===== src/rtl/seq_ctrl_pkg.sv =====
// Shared types, defaults and helpers for the serial stream controller and its match core.
package seq_ctrl_pkg;

    typedef enum logic {
        IDLE  = 1'b0,
        SHIFT = 1'b1
    } state_t;

    localparam int         HIST_W      = 8;
    localparam logic [7:0] DEF_PATTERN = 8'b0000_0110;
    localparam logic [3:0] DEF_LEN     = 4'd3;

    // Pattern length is stored already clamped to 1..HIST_W.
    function automatic logic [3:0] clamp_len(input logic [3:0] len);
        if (len == 4'd0) begin
            return 4'd1;
        end
        if (len > 4'(HIST_W)) begin
            return 4'(HIST_W);
        end
        return len;
    endfunction

    function automatic logic [HIST_W-1:0] len_mask(input logic [3:0] len);
        logic [HIST_W:0] m;
        m = ((HIST_W+1)'(1) << len) - (HIST_W+1)'(1);
        return m[HIST_W-1:0];
    endfunction

endpackage


===== src/rtl/seq_match_core.sv =====
// Bit history, masked pattern compare, registered match pulse, saturating
// match counter and sticky threshold interrupt.
module seq_match_core
    import seq_ctrl_pkg::*;
#(
    parameter int CNT_W = 16
) (
    input  logic               clk,
    input  logic               rst,
    input  logic               clr,
    input  logic               bit_in,
    input  logic               bit_valid,
    input  logic [7:0]         pattern,
    input  logic [3:0]         len,
    input  logic [CNT_W-1:0]   thresh,
    input  logic               irq_clr,
    output logic               match,
    output logic [CNT_W-1:0]   match_cnt,
    output logic               irq
);

    logic [HIST_W-1:0] hist;
    logic [HIST_W-1:0] hist_next;
    logic [HIST_W-1:0] mask;
    logic [3:0]        fill;
    logic [3:0]        fill_next;
    logic [CNT_W-1:0]  cnt_inc;
    logic              hit;

    always_comb begin
        hist_next = {hist[HIST_W-2:0], bit_in};
        fill_next = (fill == 4'(HIST_W)) ? fill : fill + 4'd1;
        mask      = len_mask(len);
        cnt_inc   = match_cnt + CNT_W'(1);
    end

    // hit marks the cycle in which the counter has just stepped onto the threshold.
    always_ff @(posedge clk or posedge rst) begin
        if (rst) begin
            hist      <= '0;
            fill      <= '0;
            match     <= 1'b0;
            match_cnt <= '0;
            hit       <= 1'b0;
            irq       <= 1'b0;
        end else if (clr) begin
            hist      <= '0;
            fill      <= '0;
            match     <= 1'b0;
            match_cnt <= '0;
            hit       <= 1'b0;
            irq       <= 1'b0;
        end else begin
            match <= 1'b0;
            if (bit_valid) begin
                hist  <= hist_next;
                fill  <= fill_next;
                match <= ((hist_next & mask) == (pattern & mask)) && (fill_next >= len);
            end
            hit <= 1'b0;
            if (match && (match_cnt != '1)) begin
                match_cnt <= cnt_inc;
                hit       <= (thresh != '0) && (cnt_inc == thresh);
            end
            irq <= hit || (irq && !irq_clr);
        end
    end

endmodule


===== src/rtl/seq_stream_ctrl.sv =====
// Word-to-bit serializer with valid/ready input, pattern configuration and
// the match core that watches the serialized stream.
module seq_stream_ctrl
    import seq_ctrl_pkg::*;
#(
    parameter int W     = 8,
    parameter int CNT_W = 16
) (
    input  logic             clk,
    input  logic             rst,
    input  logic             cfg_we,
    input  logic [7:0]       cfg_pattern,
    input  logic [3:0]       cfg_len,
    input  logic [CNT_W-1:0] cfg_thresh,
    output logic             cfg_err,
    input  logic             s_valid,
    output logic             s_ready,
    input  logic [W-1:0]     s_data,
    output logic             bit_out,
    output logic             bit_valid,
    output logic             match,
    output logic [CNT_W-1:0] match_cnt,
    output logic             irq,
    input  logic             irq_clr,
    output logic             busy,
    output logic             state
);

    localparam int IDX_W = $clog2(W);

    // Handshake: a word moves only when s_valid and s_ready are both high at
    // a rising edge; s_data is captured on that edge. s_ready is registered
    // and is high in IDLE and on the final bit of a word.
    state_t             st;
    logic [W-1:0]       sreg;
    logic [IDX_W-1:0]   idx;
    logic               ready;
    logic [7:0]         pat;
    logic [3:0]         len;
    logic [CNT_W-1:0]   thr;
    logic               xfer;
    logic               cfg_ok;

    assign xfer      = s_valid && ready;
    assign cfg_ok    = cfg_we && (st == IDLE) && !xfer;
    assign s_ready   = ready;
    assign bit_valid = (st == SHIFT);
    assign busy      = (st == SHIFT);
    assign state     = st;
    assign bit_out   = (st == SHIFT) && sreg[W-1];

    always_ff @(posedge clk or posedge rst) begin
        if (rst) begin
            st    <= IDLE;
            sreg  <= '0;
            idx   <= '0;
            ready <= 1'b0;
        end else begin
            case (st)
                IDLE: begin
                    if (xfer) begin
                        sreg  <= s_data;
                        idx   <= IDX_W'(W - 1);
                        st    <= SHIFT;
                        ready <= 1'b0;
                    end else begin
                        ready <= 1'b1;
                    end
                end
                SHIFT: begin
                    if (idx == '0) begin
                        // Back-to-back reload keeps bit_valid high with no bubble.
                        if (xfer) begin
                            sreg  <= s_data;
                            idx   <= IDX_W'(W - 1);
                            ready <= 1'b0;
                        end else begin
                            st    <= IDLE;
                            ready <= 1'b1;
                        end
                    end else begin
                        sreg  <= {sreg[W-2:0], 1'b0};
                        idx   <= idx - IDX_W'(1);
                        ready <= (idx == IDX_W'(1));
                    end
                end
                default: begin
                    st    <= IDLE;
                    ready <= 1'b0;
                end
            endcase
        end
    end

    always_ff @(posedge clk or posedge rst) begin
        if (rst) begin
            pat     <= DEF_PATTERN;
            len     <= DEF_LEN;
            thr     <= '0;
            cfg_err <= 1'b0;
        end else begin
            cfg_err <= cfg_we && !cfg_ok;
            if (cfg_ok) begin
                pat <= cfg_pattern;
                len <= clamp_len(cfg_len);
                thr <= cfg_thresh;
            end
        end
    end

    seq_match_core #(
        .CNT_W(CNT_W)
    ) u_core (
        .clk       (clk),
        .rst       (rst),
        .clr       (cfg_ok),
        .bit_in    (bit_out),
        .bit_valid (bit_valid),
        .pattern   (pat),
        .len       (len),
        .thresh    (thr),
        .irq_clr   (irq_clr),
        .match     (match),
        .match_cnt (match_cnt),
        .irq       (irq)
    );

endmodule


===== config.mk =====
export PLATFORM = asap7
export DESIGN_NAME = seq_stream_ctrl
export DESIGN_NICKNAME = d
export VERILOG_FILES = /design/src/rtl/seq_ctrl_pkg.sv /design/src/rtl/seq_match_core.sv /design/src/rtl/seq_stream_ctrl.sv
export SDC_FILE = /design/constraint.sdc
export NUM_CORES = 1
export LEC_CHECK = 0
export BUFFER_PORTS_ARGS = -buffer_cell BUFx2_ASAP7_75t_R
export CAP_MARGIN = 20
export CORE_ASPECT_RATIO = 0.75
export CORE_MARGIN = 1
export CORE_UTILIZATION = 51
export CORNER = BC
export CTS_CLUSTER_DIAMETER = 25
export DETAILED_ROUTE_END_ITERATION = 8
export PLACE_DENSITY = 0.76
export SLEW_MARGIN = 20
export SYNTH_ARGS = -nofsm -noshare
export SYNTH_HDL_FRONTEND = slang
export SYNTH_SLANG_ARGS = --single-unit

===== constraint.sdc =====
# times in ps, capacitances in fF
create_clock -name clk -period 225 [get_ports clk]
set_input_delay 45 -clock clk [delete_from_list [all_inputs] [get_ports clk]]
set_output_delay 45 -clock clk [all_outputs]
set_load 0.5 [all_outputs]

===== asap7_excerpts/config.mk =====
# Excerpt of asap7/config.mk
# A value set with ?= is a default, which the design's own settings replace.
export DONT_USE_CELLS          = *x1p*_ASAP7* *xp*_ASAP7*
export DONT_USE_CELLS          += SDF* ICG*
export PLACE_DENSITY ?= 0.60
export MIN_ROUTING_LAYER       ?= M2
export MIN_CLK_ROUTING_LAYER   ?= M4
export MAX_ROUTING_LAYER       ?= M7

===== asap7_excerpts/tech.lef =====
# Excerpt of asap7/lef/asap7_tech_1x_201209.lef
LAYER M1
  TYPE ROUTING ;
  DIRECTION VERTICAL ;
  PITCH 0.036 ;
  WIDTH 0.018 ;
END M1
LAYER M2
  TYPE ROUTING ;
  DIRECTION HORIZONTAL ;
  WIDTH 0.018 ;
  PITCH 0.045 0.036 ;
END M2
LAYER M3
  TYPE ROUTING ;
  DIRECTION VERTICAL ;
  PITCH 0.036 ;
  WIDTH 0.018 ;
END M3
LAYER M4
  TYPE ROUTING ;
  DIRECTION HORIZONTAL ;
  PITCH 0.048 ;
  WIDTH 0.024 ;
END M4
LAYER M5
  TYPE ROUTING ;
  DIRECTION VERTICAL ;
  PITCH 0.048 ;
  WIDTH 0.024 ;
END M5
LAYER M6
  TYPE ROUTING ;
  DIRECTION HORIZONTAL ;
  PITCH 0.064 ;
  WIDTH 0.032 ;
END M6
LAYER M7
  TYPE ROUTING ;
  DIRECTION VERTICAL ;
  PITCH 0.064 ;
  WIDTH 0.032 ;
  TYPE ROUTING ;
  DIRECTION VERTICAL ;
END M7
# Excerpt of asap7/lef/asap7sc7p5t_28_R_1x_220121a.lef
SITE asap7sc7p5t
  CLASS CORE ;
  SIZE 0.054 BY 0.270 ;
END asap7sc7p5t

===== asap7_excerpts/setRC.tcl =====
# Excerpt of asap7/setRC.tcl
# kohm/um and fF/um, for estimates until the routed wires are extracted.
set_layer_rc -layer M2 -resistance 4.62311E-02 -capacitance 1.84542E-01
set_layer_rc -layer M3 -resistance 3.63251E-02 -capacitance 1.53955E-01
set_layer_rc -layer M4 -resistance 2.03083E-02 -capacitance 1.89434E-01
set_layer_rc -layer M5 -resistance 1.93005E-02 -capacitance 1.71593E-01
set_layer_rc -layer M6 -resistance 1.18619E-02 -capacitance 1.76146E-01
set_layer_rc -layer M7 -resistance 1.25311E-02 -capacitance 1.47030E-01
set_wire_rc -signal -resistance 3.23151E-02 -capacitance 1.73323E-01
set_wire_rc -clock -resistance 5.13971E-02 -capacitance 1.44549E-01

===== asap7_excerpts/cells.lib =====
/* Excerpt of the cell library that the flow read, with its values unchanged. Cells: for some kinds
   of gate, the type with the most instances after synthesis of the first run. Some cells of the
   worst setup path after layout of the first run are included. Delay tables are given for some arcs
   of that path. All files have the units and conditions of the first. Other cells, attributes and
   tables are omitted. */
/* asap7/lib/NLDM/asap7sc7p5t_INVBUF_RVT_FF_nldm_220122.lib.gz */
library (asap7sc7p5t_INVBUF_RVT_FF_nldm_211120) {
  delay_model : table_lookup;
  capacitive_load_unit (1,ff);
  leakage_power_unit : "1pW";
  time_unit : "1ps";
  voltage_unit : "1V";
  nom_temperature : 0;
  nom_voltage : 0.77;
  operating_conditions (PVT_0P77V_0C) {
    process : 1;
    temperature : 0;
    voltage : 0.77;
  }
  lu_table_template (delay_template_7x7_x1) {
    variable_1 : input_net_transition;
    variable_2 : total_output_net_capacitance;
  }
  cell (BUFx3_ASAP7_75t_R) {
    area : 0.08748;
    pin (Y) {
      direction : output;
      function : "A";
      max_capacitance : 92.16;
      timing () {
        related_pin : "A";
        timing_sense : positive_unate;
        timing_type : combinational;
        cell_fall (delay_template_7x7_x1) {
          index_1 ("5, 10, 20, 40, 80, 160, 320");
          index_2 ("1.44, 2.88, 5.76, 11.52, 23.04, 46.08, 92.16");
          values ( \
            "12.1753, 13.7857, 16.5021, 21.2998, 30.376, 48.2728, 83.9723", \
            "13.7892, 15.4008, 18.1104, 22.91, 31.9999, 49.9048, 85.5989", \
            "16.8735, 18.4813, 21.196, 26.0084, 35.091, 52.977, 88.6855", \
            "21.4569, 23.1935, 26.0286, 30.9357, 40.0614, 57.9568, 93.6266", \
            "27.9178, 29.7985, 32.795, 37.8172, 47.0131, 64.9496, 100.498", \
            "36.7644, 38.8452, 42.1467, 47.4446, 56.6964, 74.5096, 110.114", \
            "49.6091, 51.953, 55.6697, 61.3955, 71.0156, 88.8578, 124.479" \
          );
        }
      }
    }
    pin (A) {
      direction : input;
      capacitance : 0.693513;
    }
  }
  cell (INVx1_ASAP7_75t_R) {
    area : 0.04374;
    leakage_power () {
      value : 32.6162;
    }
    pin (Y) {
      direction : output;
      function : "!A";
      max_capacitance : 46.08;
    }
    pin (A) {
      direction : input;
      capacitance : 0.683716;
    }
  }
}
/* asap7/lib/NLDM/asap7sc7p5t_OA_RVT_FF_nldm_211120.lib.gz */
library (asap7sc7p5t_OA_RVT_FF_nldm_211120) {
  cell (OA21x2_ASAP7_75t_R) {
    area : 0.10206;
    leakage_power () {
      value : 118.393;
    }
    pin (Y) {
      direction : output;
      function : "(A1 * B) + (A2 * B)";
      max_capacitance : 92.16;
    }
    pin (A1) {
      direction : input;
      capacitance : 0.618357;
    }
    pin (A2) {
      direction : input;
      capacitance : 0.64849;
    }
    pin (B) {
      direction : input;
      capacitance : 0.636321;
    }
  }
}
/* asap7/lib/NLDM/asap7sc7p5t_SIMPLE_RVT_FF_nldm_211120.lib.gz */
library (asap7sc7p5t_SIMPLE_RVT_FF_nldm_250407) {
  lu_table_template (delay_template_7x7) {
    variable_1 : input_net_transition;
    variable_2 : total_output_net_capacitance;
  }
  cell (NAND2x1_ASAP7_75t_R) {
    area : 0.08748;
    cell_leakage_power : 73.0228;
    leakage_power () {
      value : 73.0228;
    }
    pin (Y) {
      direction : output;
      function : "(!A) + (!B)";
      max_capacitance : 46.08;
    }
    pin (A) {
      direction : input;
      capacitance : 1.07898;
    }
    pin (B) {
      direction : input;
      capacitance : 1.08055;
    }
  }
  cell (OR3x4_ASAP7_75t_R) {
    area : 0.13122;
    pin (Y) {
      direction : output;
      function : "(A) + (B) + (C)";
      max_capacitance : 184.32;
      timing () {
        related_pin : "B";
        timing_sense : positive_unate;
        timing_type : combinational;
        cell_fall (delay_template_7x7) {
          index_1 ("5, 10, 20, 40, 80, 160, 320");
          index_2 ("2.88, 5.76, 11.52, 23.04, 46.08, 92.16, 184.32");
          values ( \
            "33.6342, 37.0247, 42.4656, 51.3313, 66.509, 94.4038, 148.666", \
            "34.7365, 38.1227, 43.5622, 52.4174, 67.5984, 95.4854, 149.76", \
            "36.9764, 40.36, 45.8017, 54.6702, 69.872, 97.7653, 152.029", \
            "41.6413, 45.0155, 50.4422, 59.3065, 74.5212, 102.401, 156.64", \
            "49.6635, 53.1204, 58.6526, 67.631, 82.9484, 110.917, 165.168", \
            "62.2092, 65.8244, 71.5661, 80.7469, 96.2438, 124.411, 178.779", \
            "81.8059, 85.6388, 91.7087, 101.316, 117.187, 145.473, 199.82" \
          );
        }
      }
    }
    pin (A) {
      direction : input;
      capacitance : 0.654447;
    }
    pin (B) {
      direction : input;
      capacitance : 0.61331;
    }
    pin (C) {
      direction : input;
      capacitance : 0.642274;
    }
  }
  cell (XNOR2x2_ASAP7_75t_R) {
    area : 0.16038;
    cell_leakage_power : 154.365;
    leakage_power () {
      value : 154.365;
    }
    pin (Y) {
      direction : output;
      function : "(A * B) + (!A * !B)";
      max_capacitance : 92.16;
    }
    pin (A) {
      direction : input;
      capacitance : 1.08224;
    }
    pin (B) {
      direction : input;
      capacitance : 1.01434;
    }
  }
}
/* asap7/lib/NLDM/asap7sc7p5t_SEQ_RVT_FF_nldm_220123.lib */
library (asap7sc7p5t_SEQ_RVT_FF_nldm_220123) {
  lu_table_template (delay_template_7x7) {
    variable_1 : input_net_transition;
    variable_2 : total_output_net_capacitance;
  }
  cell (DFFASRHQNx1_ASAP7_75t_R) {
    area : 0.37908;
    leakage_power () {
      value : 190.671;
    }
    pin (QN) {
      direction : output;
      function : "IQN";
      max_capacitance : 46.08;
      timing () {
        related_pin : "CLK";
        timing_sense : non_unate;
        timing_type : rising_edge;
        cell_fall (delay_template_7x7) {
          index_1 ("5, 10, 20, 40, 80, 160, 320");
          index_2 ("0.72, 1.44, 2.88, 5.76, 11.52, 23.04, 46.08");
          values ( \
            "36.5224, 40.4407, 46.7566, 56.3899, 71.9257, 99.6584, 153.253", \
            "38.0546, 41.9779, 48.2945, 57.9249, 73.4601, 101.169, 154.744", \
            "40.8568, 44.7739, 51.0991, 60.73, 76.2625, 103.966, 157.508", \
            "45.0069, 48.9207, 55.2367, 64.8754, 80.4174, 108.155, 161.747", \
            "50.5199, 54.4289, 60.7485, 70.3828, 85.9414, 113.695, 167.257", \
            "57.7569, 61.6462, 67.9493, 77.5765, 93.1119, 120.851, 174.49", \
            "66.8251, 70.6945, 76.9778, 86.5942, 102.135, 129.85, 183.41" \
          );
        }
      }
    }
    pin (CLK) {
      direction : input;
      capacitance : 0.503152;
    }
    pin (D) {
      direction : input;
      capacitance : 0.623429;
    }
    pin (RESETN) {
      direction : input;
      capacitance : 0.802909;
    }
    pin (SETN) {
      direction : input;
      capacitance : 1.16446;
    }
    ff (IQN,IQNN) {
      clear : "!SETN";
      clocked_on : "CLK";
      next_state : "!D";
      preset : "!RESETN";
    }
  }
}

# Use of the excerpt's cells after synthesis of the first run
# synth_cell_usage
cell_type	n	total_area_um2
DFFASRHQNx1	72	27.294
INVx1	39	1.706
NAND2x1	38	3.324
OA21x2	33	3.368
XNOR2x2	31	4.972
OR3x4	2	0.262
types not in the excerpt (33)	187	19.610
total	402	60.536

# Worst setup path after layout of the first run, arc by arc
# With extracted wires. A load is pins plus wire; the timer also models wire resistance, so a delay can differ from the table's value at that load.
# layout_launch
kind	register to register
launch_clock_arrival_ps	47.2
# layout_arcs
cell_type	arc	edges	input_wire_delay_ps	input_transition_ps	fanout	load_fF	cell_delay_ps	t_out_ps
DFFASRHQNx1	CLK -> QN	rise -> fall	0.0	18.8	2	2.03	46.9	94.1
BUFx3	A -> Y	fall -> fall	0.3	23.0	3	2.23	18.4	112.8
OR3x4	B -> Y	fall -> fall	0.2	7.7	1	1.25	32.3	145.3
XNOR2x2	A -> Y	fall -> rise	0.1	11.7	2	1.53	22.3	167.8
XOR2x2	A -> Y	rise -> rise	0.1	9.2	1	0.87	23.7	191.5
AND4x1	A -> Y	rise -> rise	0.1	7.6	1	0.94	20.5	212.1
AND4x1	A -> Y	rise -> rise	0.1	11.6	1	1.01	21.7	233.9
AND5x1	A -> Y	rise -> rise	0.1	12.0	1	0.72	26.4	260.4
# layout_path_end
arrival_ps	260.5
t_required_ps	258.2
path_slack_ps	-2.3

==> flow_summary_export.csv, run 1 <==
group,metric,value,unit
timing,period_minus_slack,227.3,ps
worst_setup_path,startpoint_type,"flip-flop",
synthesis,syn-cell-area,60.54,um2
die,dieHeight,11.44,um
synthesis,syn_avg_cell_area,0.1506,um2
timing,tightest_slew,91.80,ps
clock_network,cts_buffer_depth,2,
drt,routed_wl,1.212,mm
clock_network,h-tree-depth,3,
timing,hold_slack,9.521,ps
timing,rsz0062_at_grt,"yes",
clock_network,cts_buffers,9,
synthesis,yosysTopAreaCellShare,45.09,%
worst_setup_path,worst-r2r-setup-slack,-2,ps
placed_design,place_congestion,0.5630,
worst_hold_path,hold_path_end,"thr[14]",
worst_setup_path,end_kind,"flip-flop",
timing,setup_ws,-2.264,ps
placed_design,portBuffers,64,
final_layout,fin_cells,636,
worst_hold_path,min_path_type,"in2reg",
clock_network,postCtsHoldBufs,0,
drt,wl_per_cell,1.906,um
timing,relSlewSlack,71.31,%
die,die-area,166.7,um2
die,initial_core_util,52.64,%
die,rows,34,
timing,setup_viol,1,
worst_setup_path,cpMaxStageDelayCell,"DFFASRHQNx1",
grt,grt_overflow,0,
timing,finalCritPeriodShare,101.0,%
timing,setup-tns-final,-2.264,ps
final_layout,area_growth_syn_to_layout,21.63,%
worst_setup_path,critPathTopFamily,"simple AND/OR/NAND/NOR gates",
worst_setup_path,rr_worst_depth,7,
drt,num_vias,4392,
final_layout,diodes,0,
job,cap_viol_max_count,0,
die,die_w,14.58,um
worst_setup_path,crit_arrival,260,ps
drt,drtIter0Drc,124,
final_layout,drive_above_1_share,42.25,%
worst_setup_path,cpPeakStageDelay,47,ps
synthesis,netlist_top_cells_count,"DFFASRHQNx1, INVx1, NAND2x1",
timing,hold_viol,0,
clock_network,clk_pin_slew_worst_paths,19,ps
die,ios,65,
grt,grt_use_total,9.304,%
power_and_ir_drop,p_per_area,31490,nW/um2
worst_setup_path,regToRegEndpoint,"u_core.hit",
synthesis,ys_warn_count,1,
worst_hold_path,min_from,"cfg_thresh[14]",
worst_setup_path,reg2reg_from,"u_core.match_cnt[0]",
timing,fmax,4.400,GHz
worst_setup_path,crit_type,"reg2reg",
timing,finClkSkew,2.837,ps
worst_setup_path,critical-path-top-cell-by-count,"AND4x1",
worst_setup_path,crit_chain,"BUFx3, OR3x4, XNOR2x2, XOR2x2, AND4x1, AND4x1, AND5x1",
placed_design,dp_cells,614,
worst_hold_path,min_path_cells,2,
placed_design,dpl_cell_area,71.35,um2
drt,postRouteAntennaNets,0,
grt,grt_max_degree,36,
clock_network,clkLatencyLatePin,47,ps
synthesis,synth_ff_type,"DFFASRHQNx1",
final_layout,finish.instance_area,73.63,um2
power_and_ir_drop,power,2.319,mW
grt,grt_pass1_vias,4129,
clock_network,cts_root_buffer,"BUFx4",
synthesis,synth_cell_type_count,39,
run_status,status,"finished, violations left",
placed_design,dp_hpwl,915.8,um
die,core_area,115.0,um2
clock_network,cts_tree,"done",
drt,first_pass_iters,2,
synthesis,synth_seq_cells,72,
synthesis,ys_seq_area_share,45.09,%
final_layout,nets,604,
power_and_ir_drop,p_leak,39.81,nW
timing,drv_slew,0,
drt,drc,0,
grt,grt_pass1_wl,2.029,mm
run_status,violations,"setup timing",
synthesis,ys_async_sr_fraction,100.0,%
clock_network,cts_num_sinks,72,
synthesis,synthCells,402,
power_and_ir_drop,ir_drop,7882,uV
worst_setup_path,crit_path_max_fanout,3,
synthesis,synth.area.top_cells,"DFFASRHQNx1, XNOR2x2, OA21x2",
worst_setup_path,path_buf_inv,1,
worst_setup_path,cp.required,258,ps
synthesis,yosysTopAreaCell,"DFFASRHQNx1",
drt,viasPerCell,6.906,
synthesis,synth_most_common_cell,"DFFASRHQNx1",
[layout by cell type, fill, tap and decap left out, drive strengths merged, types with 7 or more instances in the layout]
| master | n |
|---|---|
| OA21 | 33 |
| XNOR2 | 32 |
| OR2 | 10 |
| AND3 | 10 |
| AO21 | 17 |
| AOI21 | 12 |
| NOR2 | 15 |
| OR4 | 7 |
| OA211 | 18 |
| AND2 | 13 |
| OR3 | 18 |
| TIEHI | 72 |
| NAND2 | 38 |
| BUF | 110 |
| OAI21 | 8 |
| INV | 43 |
| DFFASRHQN | 72 |
[worst reg2reg max path, stage by stage, from the launching register on]
cell         delay (ps)
DFFASRHQNx1          47
BUFx3                19
OR3x4                32
XNOR2x2              22
XOR2x2               24
AND4x1               21
AND4x1               22
AND5x1               27
[sequential cells by signal (all words and copies together) (netlist names)]
register,count
u_core.irq,1
u_core.hit,1
bit_valid,1
cfg_err,1
thr,16
idx,3
sreg,8
pat,8
u_core.match_cnt,16
u_core.match,1
u_core.fill,4
len,4
s_ready,1
u_core.hist,7
[cells by family after synthesis]
group                      count (synthesis)  synth area share, %
AOI/OAI and AO/OA                        108                19.85
xor gates and xnor gates                  38                10.09
adders and majority gates                  1               0.2168
buffers and inverters                     58                5.226
DFF                                       72                45.09
other                                      1              0.07225
and+or+nand+nor                          124                19.46
[what timing repair did]
item,in CTS,in global routing
gates resized for setup,1,0
pin swaps,4,4
endpoints found under the setup margin,2,10
setup buffers,2,4
gates cloned,0,0
[routing by layer]
metal  global-route usage, %  up-vias  routed length (um)
M2                     23.90     2413                 474
M6                         0        0                   0
M1                         -     1624                   -
M3                     16.53      311                 544
M7                         0        -                   0
M4                     3.051       44                 150
M5                     2.646        0                  42
[how the worst max path moves through the flow]
| stage | end | from | cells past startpoint |
|---|---|---|---|
| 2_1_floorplan | u_core.hit | u_core.match_cnt[0] | 7 |
| 3_3_place_gp | u_core.hit | u_core.match_cnt[4] | 6 |
| 3_5_place_dp | u_core.hit | u_core.match_cnt[4] | 6 |
| 4_1_cts | u_core.hit | u_core.match_cnt[0] | 7 |
| 5_1_grt | u_core.hit | u_core.match_cnt[0] | 7 |
| 6_report | u_core.hit | u_core.match_cnt[0] | 7 |
[stage by stage]
stage | utilization, % | worst slack [ps]
2_1_floorplan | - | -5.103
4_1_cts | 63.67 | -0.2240
3_5_place_dp | 62.04 | -0.9632
5_1_grt | 64.02 | -4.699
3_3_place_gp | 62.04 | 0.4198
6_report | 64.02 | -2.264
[cell type report]
type | count | area, um2
Tie cell | 72 | 3.149
Inverter | 39 | 1.720
Multi-Input combinational cell | 271 | 30.05
Fill cell | 626 | 41.38
Timing Repair Buffer | 98 | 7.757
Clock buffer | 12 | 1.341
Sequential cell | 72 | 27.29
Tap cell | 68 | 1.983
Clock inverter | 4 | 0.3353
[power by group]
part / switching [mW] / internal [mW] / total [mW]
logic: 0.472 / 0.618 / 1.09
registers: 0.208 / 0.688 / 0.896
clock network: 0.182 / 0.152 / 0.333
Power figures use the tool's default switching activity.
==> run 2, diff against run 1 <==
--- a/config.mk
+++ b/config.mk
@@ -9,11 +9,12 @@
 export CAP_MARGIN = 20
 export CORE_ASPECT_RATIO = 0.75
 export CORE_MARGIN = 1
-export CORE_UTILIZATION = 51
+export CORE_UTILIZATION = 50
 export CORNER = BC
 export CTS_CLUSTER_DIAMETER = 25
+export CTS_CLUSTER_SIZE = 24
 export DETAILED_ROUTE_END_ITERATION = 8
-export PLACE_DENSITY = 0.76
+export PLACE_DENSITY = 0.75
 export SLEW_MARGIN = 20
 export SYNTH_ARGS = -nofsm -noshare
 export SYNTH_HDL_FRONTEND = slang
==> run 2 against run 1 <==
  * The run now ends clean
  * Design area up 0.32%
  * Wire length is 3.7% higher
  * Via count is 1.7% higher
  * Worst hold slack worse by 0.62 ps
  * Largest cell class unchanged
==> flow_summary_export.csv, run 2 (synthesis results as in run 1) <==
group,metric,value,unit
run_status,status,"finished clean",
die,rows,34,
final_layout,area_growth_syn_to_layout,22.01,%
timing,drv_slew,0,
worst_setup_path,end_kind,"flip-flop",
grt,grt_pass1_wl,1.991,mm
worst_setup_path,reg2reg_from,"u_core.match_cnt[3]",
timing,finClkSkew,3.545,ps
grt,use_m3,16.74,%
placed_design,dp_slack,-2.698,ps
timing,tightest_slew,78.16,ps
power_and_ir_drop,ir_drop,9210,uV
final_layout,drive_above_1_share,42.63,%
die,ios,65,
timing,setup_ws,1.961,ps
die,die-area,169.5,um2
timing,setup_viol,0,
worst_setup_path,crit_arrival,257,ps
power_and_ir_drop,p_leak,39.99,nW
placed_design,place_congestion,0.5720,
placed_design,portBuffers,64,
final_layout,reg.largest.list,"thr: 16 flops, u_core.match_cnt: 16 flops",
timing,rsz0062_at_grt,"yes",
job,cap_viol_max_count,0,
die,initial_core_util,52.19,%
clock_network,cts_tree,"done",
clock_network,h-tree-depth,3,
grt,grt_max_degree,27,
clock_network,postCtsHoldBufs,0,
drt,first_pass_iters,4,
drt,wl_per_cell,1.970,um
clock_network,clk_pin_slew_worst_paths,20,ps
drt,viasPerCell,7.003,
worst_setup_path,cp.required,259,ps
clock_network,cts_num_sinks,72,
final_layout,finish.instance_area,73.86,um2
worst_setup_path,crit_chain,"OR5x2, OR4x1, OR2x2, NOR2x1, XNOR2x2, AND5x1",
clock_network,cts_root_buffer,"BUFx4",
drt,drc,0,
worst_setup_path,cpPeakStageDelay,50,ps
drt,num_vias,4468,
grt,use_m2,22.96,%
die,core_area,116.0,um2
drt,drtIter0Drc,117,
worst_setup_path,cpMaxStageDelayCell,"OR5x2",
worst_setup_path,crit_path_max_fanout,6,
grt,grt_use_total,9.202,%
grt,grt_use_m4,3.602,%
worst_setup_path,startpoint,"u_core.match_cnt[3]",
drt,routed_wl,1.257,mm
timing,period_minus_slack,223.0,ps
power_and_ir_drop,p_per_area,31440,nW/um2
timing,relSlewSlack,75.58,%
final_layout,nets,606,
placed_design,dp_hpwl,960.3,um
clock_network,cts_buffer_depth,2,
worst_setup_path,path_buf_inv,0,
drt,postRouteAntennaNets,0,
clock_network,clkLatencyLatePin,48,ps
worst_setup_path,crit_type,"reg2reg",
worst_setup_path,startpoint_type,"flip-flop",
timing,finalCritPeriodShare,99.13,%
placed_design,dpl_cell_area,71.38,um2
final_layout,diodes,0,
timing,setup-tns-final,0,ps
timing,fmax,4.484,GHz
timing,hold_slack,8.903,ps
final_layout,fin_util,63.68,%
final_layout,layout_common_cells,"DFFASRHQNx1, TIEHIx1, BUFx2, INVx1, NAND2x1",
die,dieHeight,11.53,um
timing,hold_viol,0,
grt,grt-busiest-layer,"M2",
grt,grt_overflow,0,
worst_hold_path,min_from,"cfg_thresh[11]",
die,die_w,14.71,um
worst_setup_path,critPathTopFamily,"simple AND/OR/NAND/NOR gates",
clock_network,cts_buffers,9,
worst_hold_path,min_path_type,"in2reg",
grt,grt_pass1_vias,4038,
-- run 2: changes by cell type in the layout (fill, tap and decap cells not counted), sizes merged --
cell and change:
BUF +2
-- run 2: final timing paths --
check	endpoint	slack (ps)	cells after the start
setup / recovery	u_core.hit	2	6
hold / removal	thr[11]	9	2
setup reg to reg	u_core.hit	2	6
hold reg to reg	sreg[7]	38	1
max in group asynchronous	u_core.match_cnt[8]	148	3
min in group asynchronous	thr[0]	11	2
-- run 2: area by class of cell --
class	count	area [um2]
clock buffers	12	1.341
clock inverters	4	0.3353
fillers	606	42.14
inverters	39	1.720
multi-input cells	271	30.17
flip-flops and latches	72	27.29
well taps	68	1.983
tie cells	72	3.149
repair buffers	100	7.873
-- run 2: what timing repair did --
action                                  CTS  global route
pin swaps                                 6             6
endpoints found under the setup margin    4            15
setup buffers                             5             2
gates cloned                              0             0
gates resized for setup                   3             0
-- run 2: metrics by stage --
step	cells	power (mW)
global placement	615	1.967
detailed placement	615	1.988
CTS	636	2.324
floorplan	473	1.826
finish	638	2.322
global route	638	2.396
-- run 2: where the power goes --
group,total (mW),switching [mW],internal (mW)
Sequential,0.896,0.208,0.688
Combinational,1.10,0.477,0.618
Clock,0.331,0.179,0.151
-- run 2: per-layer routing --
| layer | part of all wire, % | wire [um] |
|---|---|---|
| M2 | 39 | 490 |
| M3 | 45 | 571 |
| M4 | 13 | 160 |
| M5 | 2.8 | 35 |
| M6 | 0 | 0 |
| M7 | 0 | 0 |
==> run 3, diff against run 2 <==
--- a/config.mk
+++ b/config.mk
@@ -15,6 +15,7 @@
 export CTS_CLUSTER_SIZE = 24
 export DETAILED_ROUTE_END_ITERATION = 8
 export PLACE_DENSITY = 0.75
+export REMOVE_ABC_BUFFERS = 1
 export SLEW_MARGIN = 20
 export SYNTH_ARGS = -nofsm -noshare
 export SYNTH_HDL_FRONTEND = slang
==> run 3 against run 2 <==
  * Worst setup slack got worse by 7.7 ps
  * Clock power increased by 15%
  * Count of clock-buffer cells in the layout increased by 3
  * Utilization increased by 0.36 points
  * Wire length decreased by 4.3%
  * Design area increased by 0.57%
  * Sequential cell count unchanged
  * Combinational power about the same
  * Maximum frequency decreased by 3.3%
  * First-iteration DRC count decreased by 21%
  * Highest routed layer unchanged
  * The run now ends with setup timing unresolved
  * Critical path depth unchanged
==> flow_summary_export.csv, run 3 (synthesis results as in run 1) <==
group,metric,value,unit
worst_setup_path,cpPeakStageDelay,52,ps
timing,tightest_slew,101.1,ps
die,core_area,116.0,um2
timing,fmax,4.334,GHz
final_layout,seqCellArea,27.29,um2
drt,routed_wl,1.203,mm
job,cap_viol_max_count,0,
power_and_ir_drop,power,2.364,mW
grt,grt_pass1_vias,4028,
timing,setup-tns-final,-14.58,ps
run_status,violations,"setup timing",
final_layout,nets,606,
clock_network,cts_buffer_depth,2,
die,die_w,14.71,um
timing,setup_ws,-5.720,ps
clock_network,postCtsHoldBufs,0,
clock_network,h-tree-depth,3,
power_and_ir_drop,p_leak,40.54,nW
final_layout,drive_above_1_share,42.28,%
final_layout,fin_util,64.04,%
worst_setup_path,cp.required,271,ps
worst_setup_path,crit_chain,"OR5x1, OR3x2, OR2x6, OA211x2, AND2x2, AO21x2",
worst_setup_path,crit_arrival,277,ps
drt,num_vias,4344,
drt,first_pass_iters,4,
worst_setup_path,crit_type,"reg2reg",
placed_design,dp_slack,-4.849,ps
worst_hold_path,min_path_type,"in2reg",
power_and_ir_drop,p_clk_share,16.1,%
drt,viasPerCell,6.809,
die,rows,34,
die,ios,65,
power_and_ir_drop,internal-power,1.514,mW
placed_design,portBuffers,64,
clock_network,cts_root_buffer,"BUFx4",
worst_setup_path,path_buf_inv,0,
die,die-area,169.5,um2
final_layout,diodes,0,
power_and_ir_drop,switching_power,849.8,uW
power_and_ir_drop,p_per_area,31820,nW/um2
clock_network,cts_buffers,9,
drt,wl_per_cell,1.886,um
grt,grt_max_degree,35,
timing,hold_slack,9.735,ps
timing,finalCritPeriodShare,102.5,%
timing,relSlewSlack,68.40,%
die,dieHeight,11.53,um
grt,grt_overflow,0,
drt,drc,0,
worst_setup_path,startpoint_type,"flip-flop",
power_and_ir_drop,p_seq_share,38.3,%
grt,grt_use_total,8.869,%
timing,rsz0062_at_grt,"yes",
worst_setup_path,crit_path_max_fanout,8,
power_and_ir_drop,swShare,35.95,%
power_and_ir_drop,comb_power_share,45.7,%
placed_design,place_congestion,0.6053,
clock_network,cts_tree,"done",
worst_setup_path,end_kind,"flip-flop",
timing,finClkSkew,3.067,ps
worst_setup_path,cpMaxStageDelayCell,"DFFASRHQNx1",
final_layout,reg.largest.list,"thr: 16 flops, u_core.match_cnt: 16 flops",
clock_network,clk_pin_slew_worst_paths,18,ps
clock_network,cts_num_sinks,72,
timing,hold_viol,0,
final_layout,layout_common_cells,"DFFASRHQNx1, TIEHIx1, BUFx2, INVx1, NAND2x1",
drt,drtIter0Drc,92,
placed_design,dp_hpwl,872.4,um
power_and_ir_drop,ir_drop,8267,uV
timing,setup_viol,7,
final_layout,multiInputGateArea,30.31,um2
die,initial_core_util,52.19,%
clock_network,clkLatencyLatePin,48,ps
grt,grt_pass1_wl,1.940,mm
timing,drv_slew,0,
timing,period_minus_slack,230.7,ps
run_status,status,"finished, violations left",
final_layout,fill_cells,627,
worst_setup_path,critPathTopFamily,"simple AND/OR/NAND/NOR gates",
drt,postRouteAntennaNets,0,
final_layout,area_growth_syn_to_layout,22.71,%
[run 3: through the flow]
step                instance area (um2)  cells
finish                            74.29    638
global route                      74.29    638
CTS                               74.17    637
detailed placement                71.41    614
global placement                  71.41    614
floorplan                         62.18    454
[run 3: layer usage]
metal	GRT usage (%)	vias up	wire, um
M4	2.915	43	135
M2	23.08	2387	487
M7	0	-	0
M3	15.50	283	545
M1	-	1631	-
M6	0	0	0
M5	2.561	0	35
[run 3: power by group through the flow]
stage               Sequential, mW  Combinational, mW  Clock, mW
floorplan                    0.903              0.897          0
global placement             0.915               1.05          0
detailed placement           0.916               1.06          0
CTS                          0.904               1.07      0.385
global route                 0.919               1.13      0.398
finish                       0.905               1.08      0.380
[run 3: layout make-up]
type,instances,area share (%)
clock inverter,1,0.09814
timing repair buffer,99,10.60
tie,72,4.239
tap,68,2.669
inverter,39,2.316
multi-input combinational,272,40.80
clock buffer,15,2.532
sequential,72,36.74
[run 3: worst paths after layout]
path | end | start | slack (ps) | cells past startpoint
min in group asynchronous | sreg[2] | rst | 15 | 2
max | u_core.match_cnt[0] | u_core.match_cnt[1] | -6 | 6
max reg2reg | u_core.match_cnt[0] | u_core.match_cnt[1] | -6 | 6
min | cfg_err | cfg_we | 10 | 2
min reg2reg | sreg[5] | sreg[4] | 39 | 1
max in group asynchronous | thr[10] | rst | 144 | 3
[run 3: what timing repair did]
item	CTS	global route
setup endpoints to repair	14	18
resized for setup	2	1
gates cloned	1	0
setup buffers	6	1
pin swaps	7	6
hold endpoints to repair	0	0
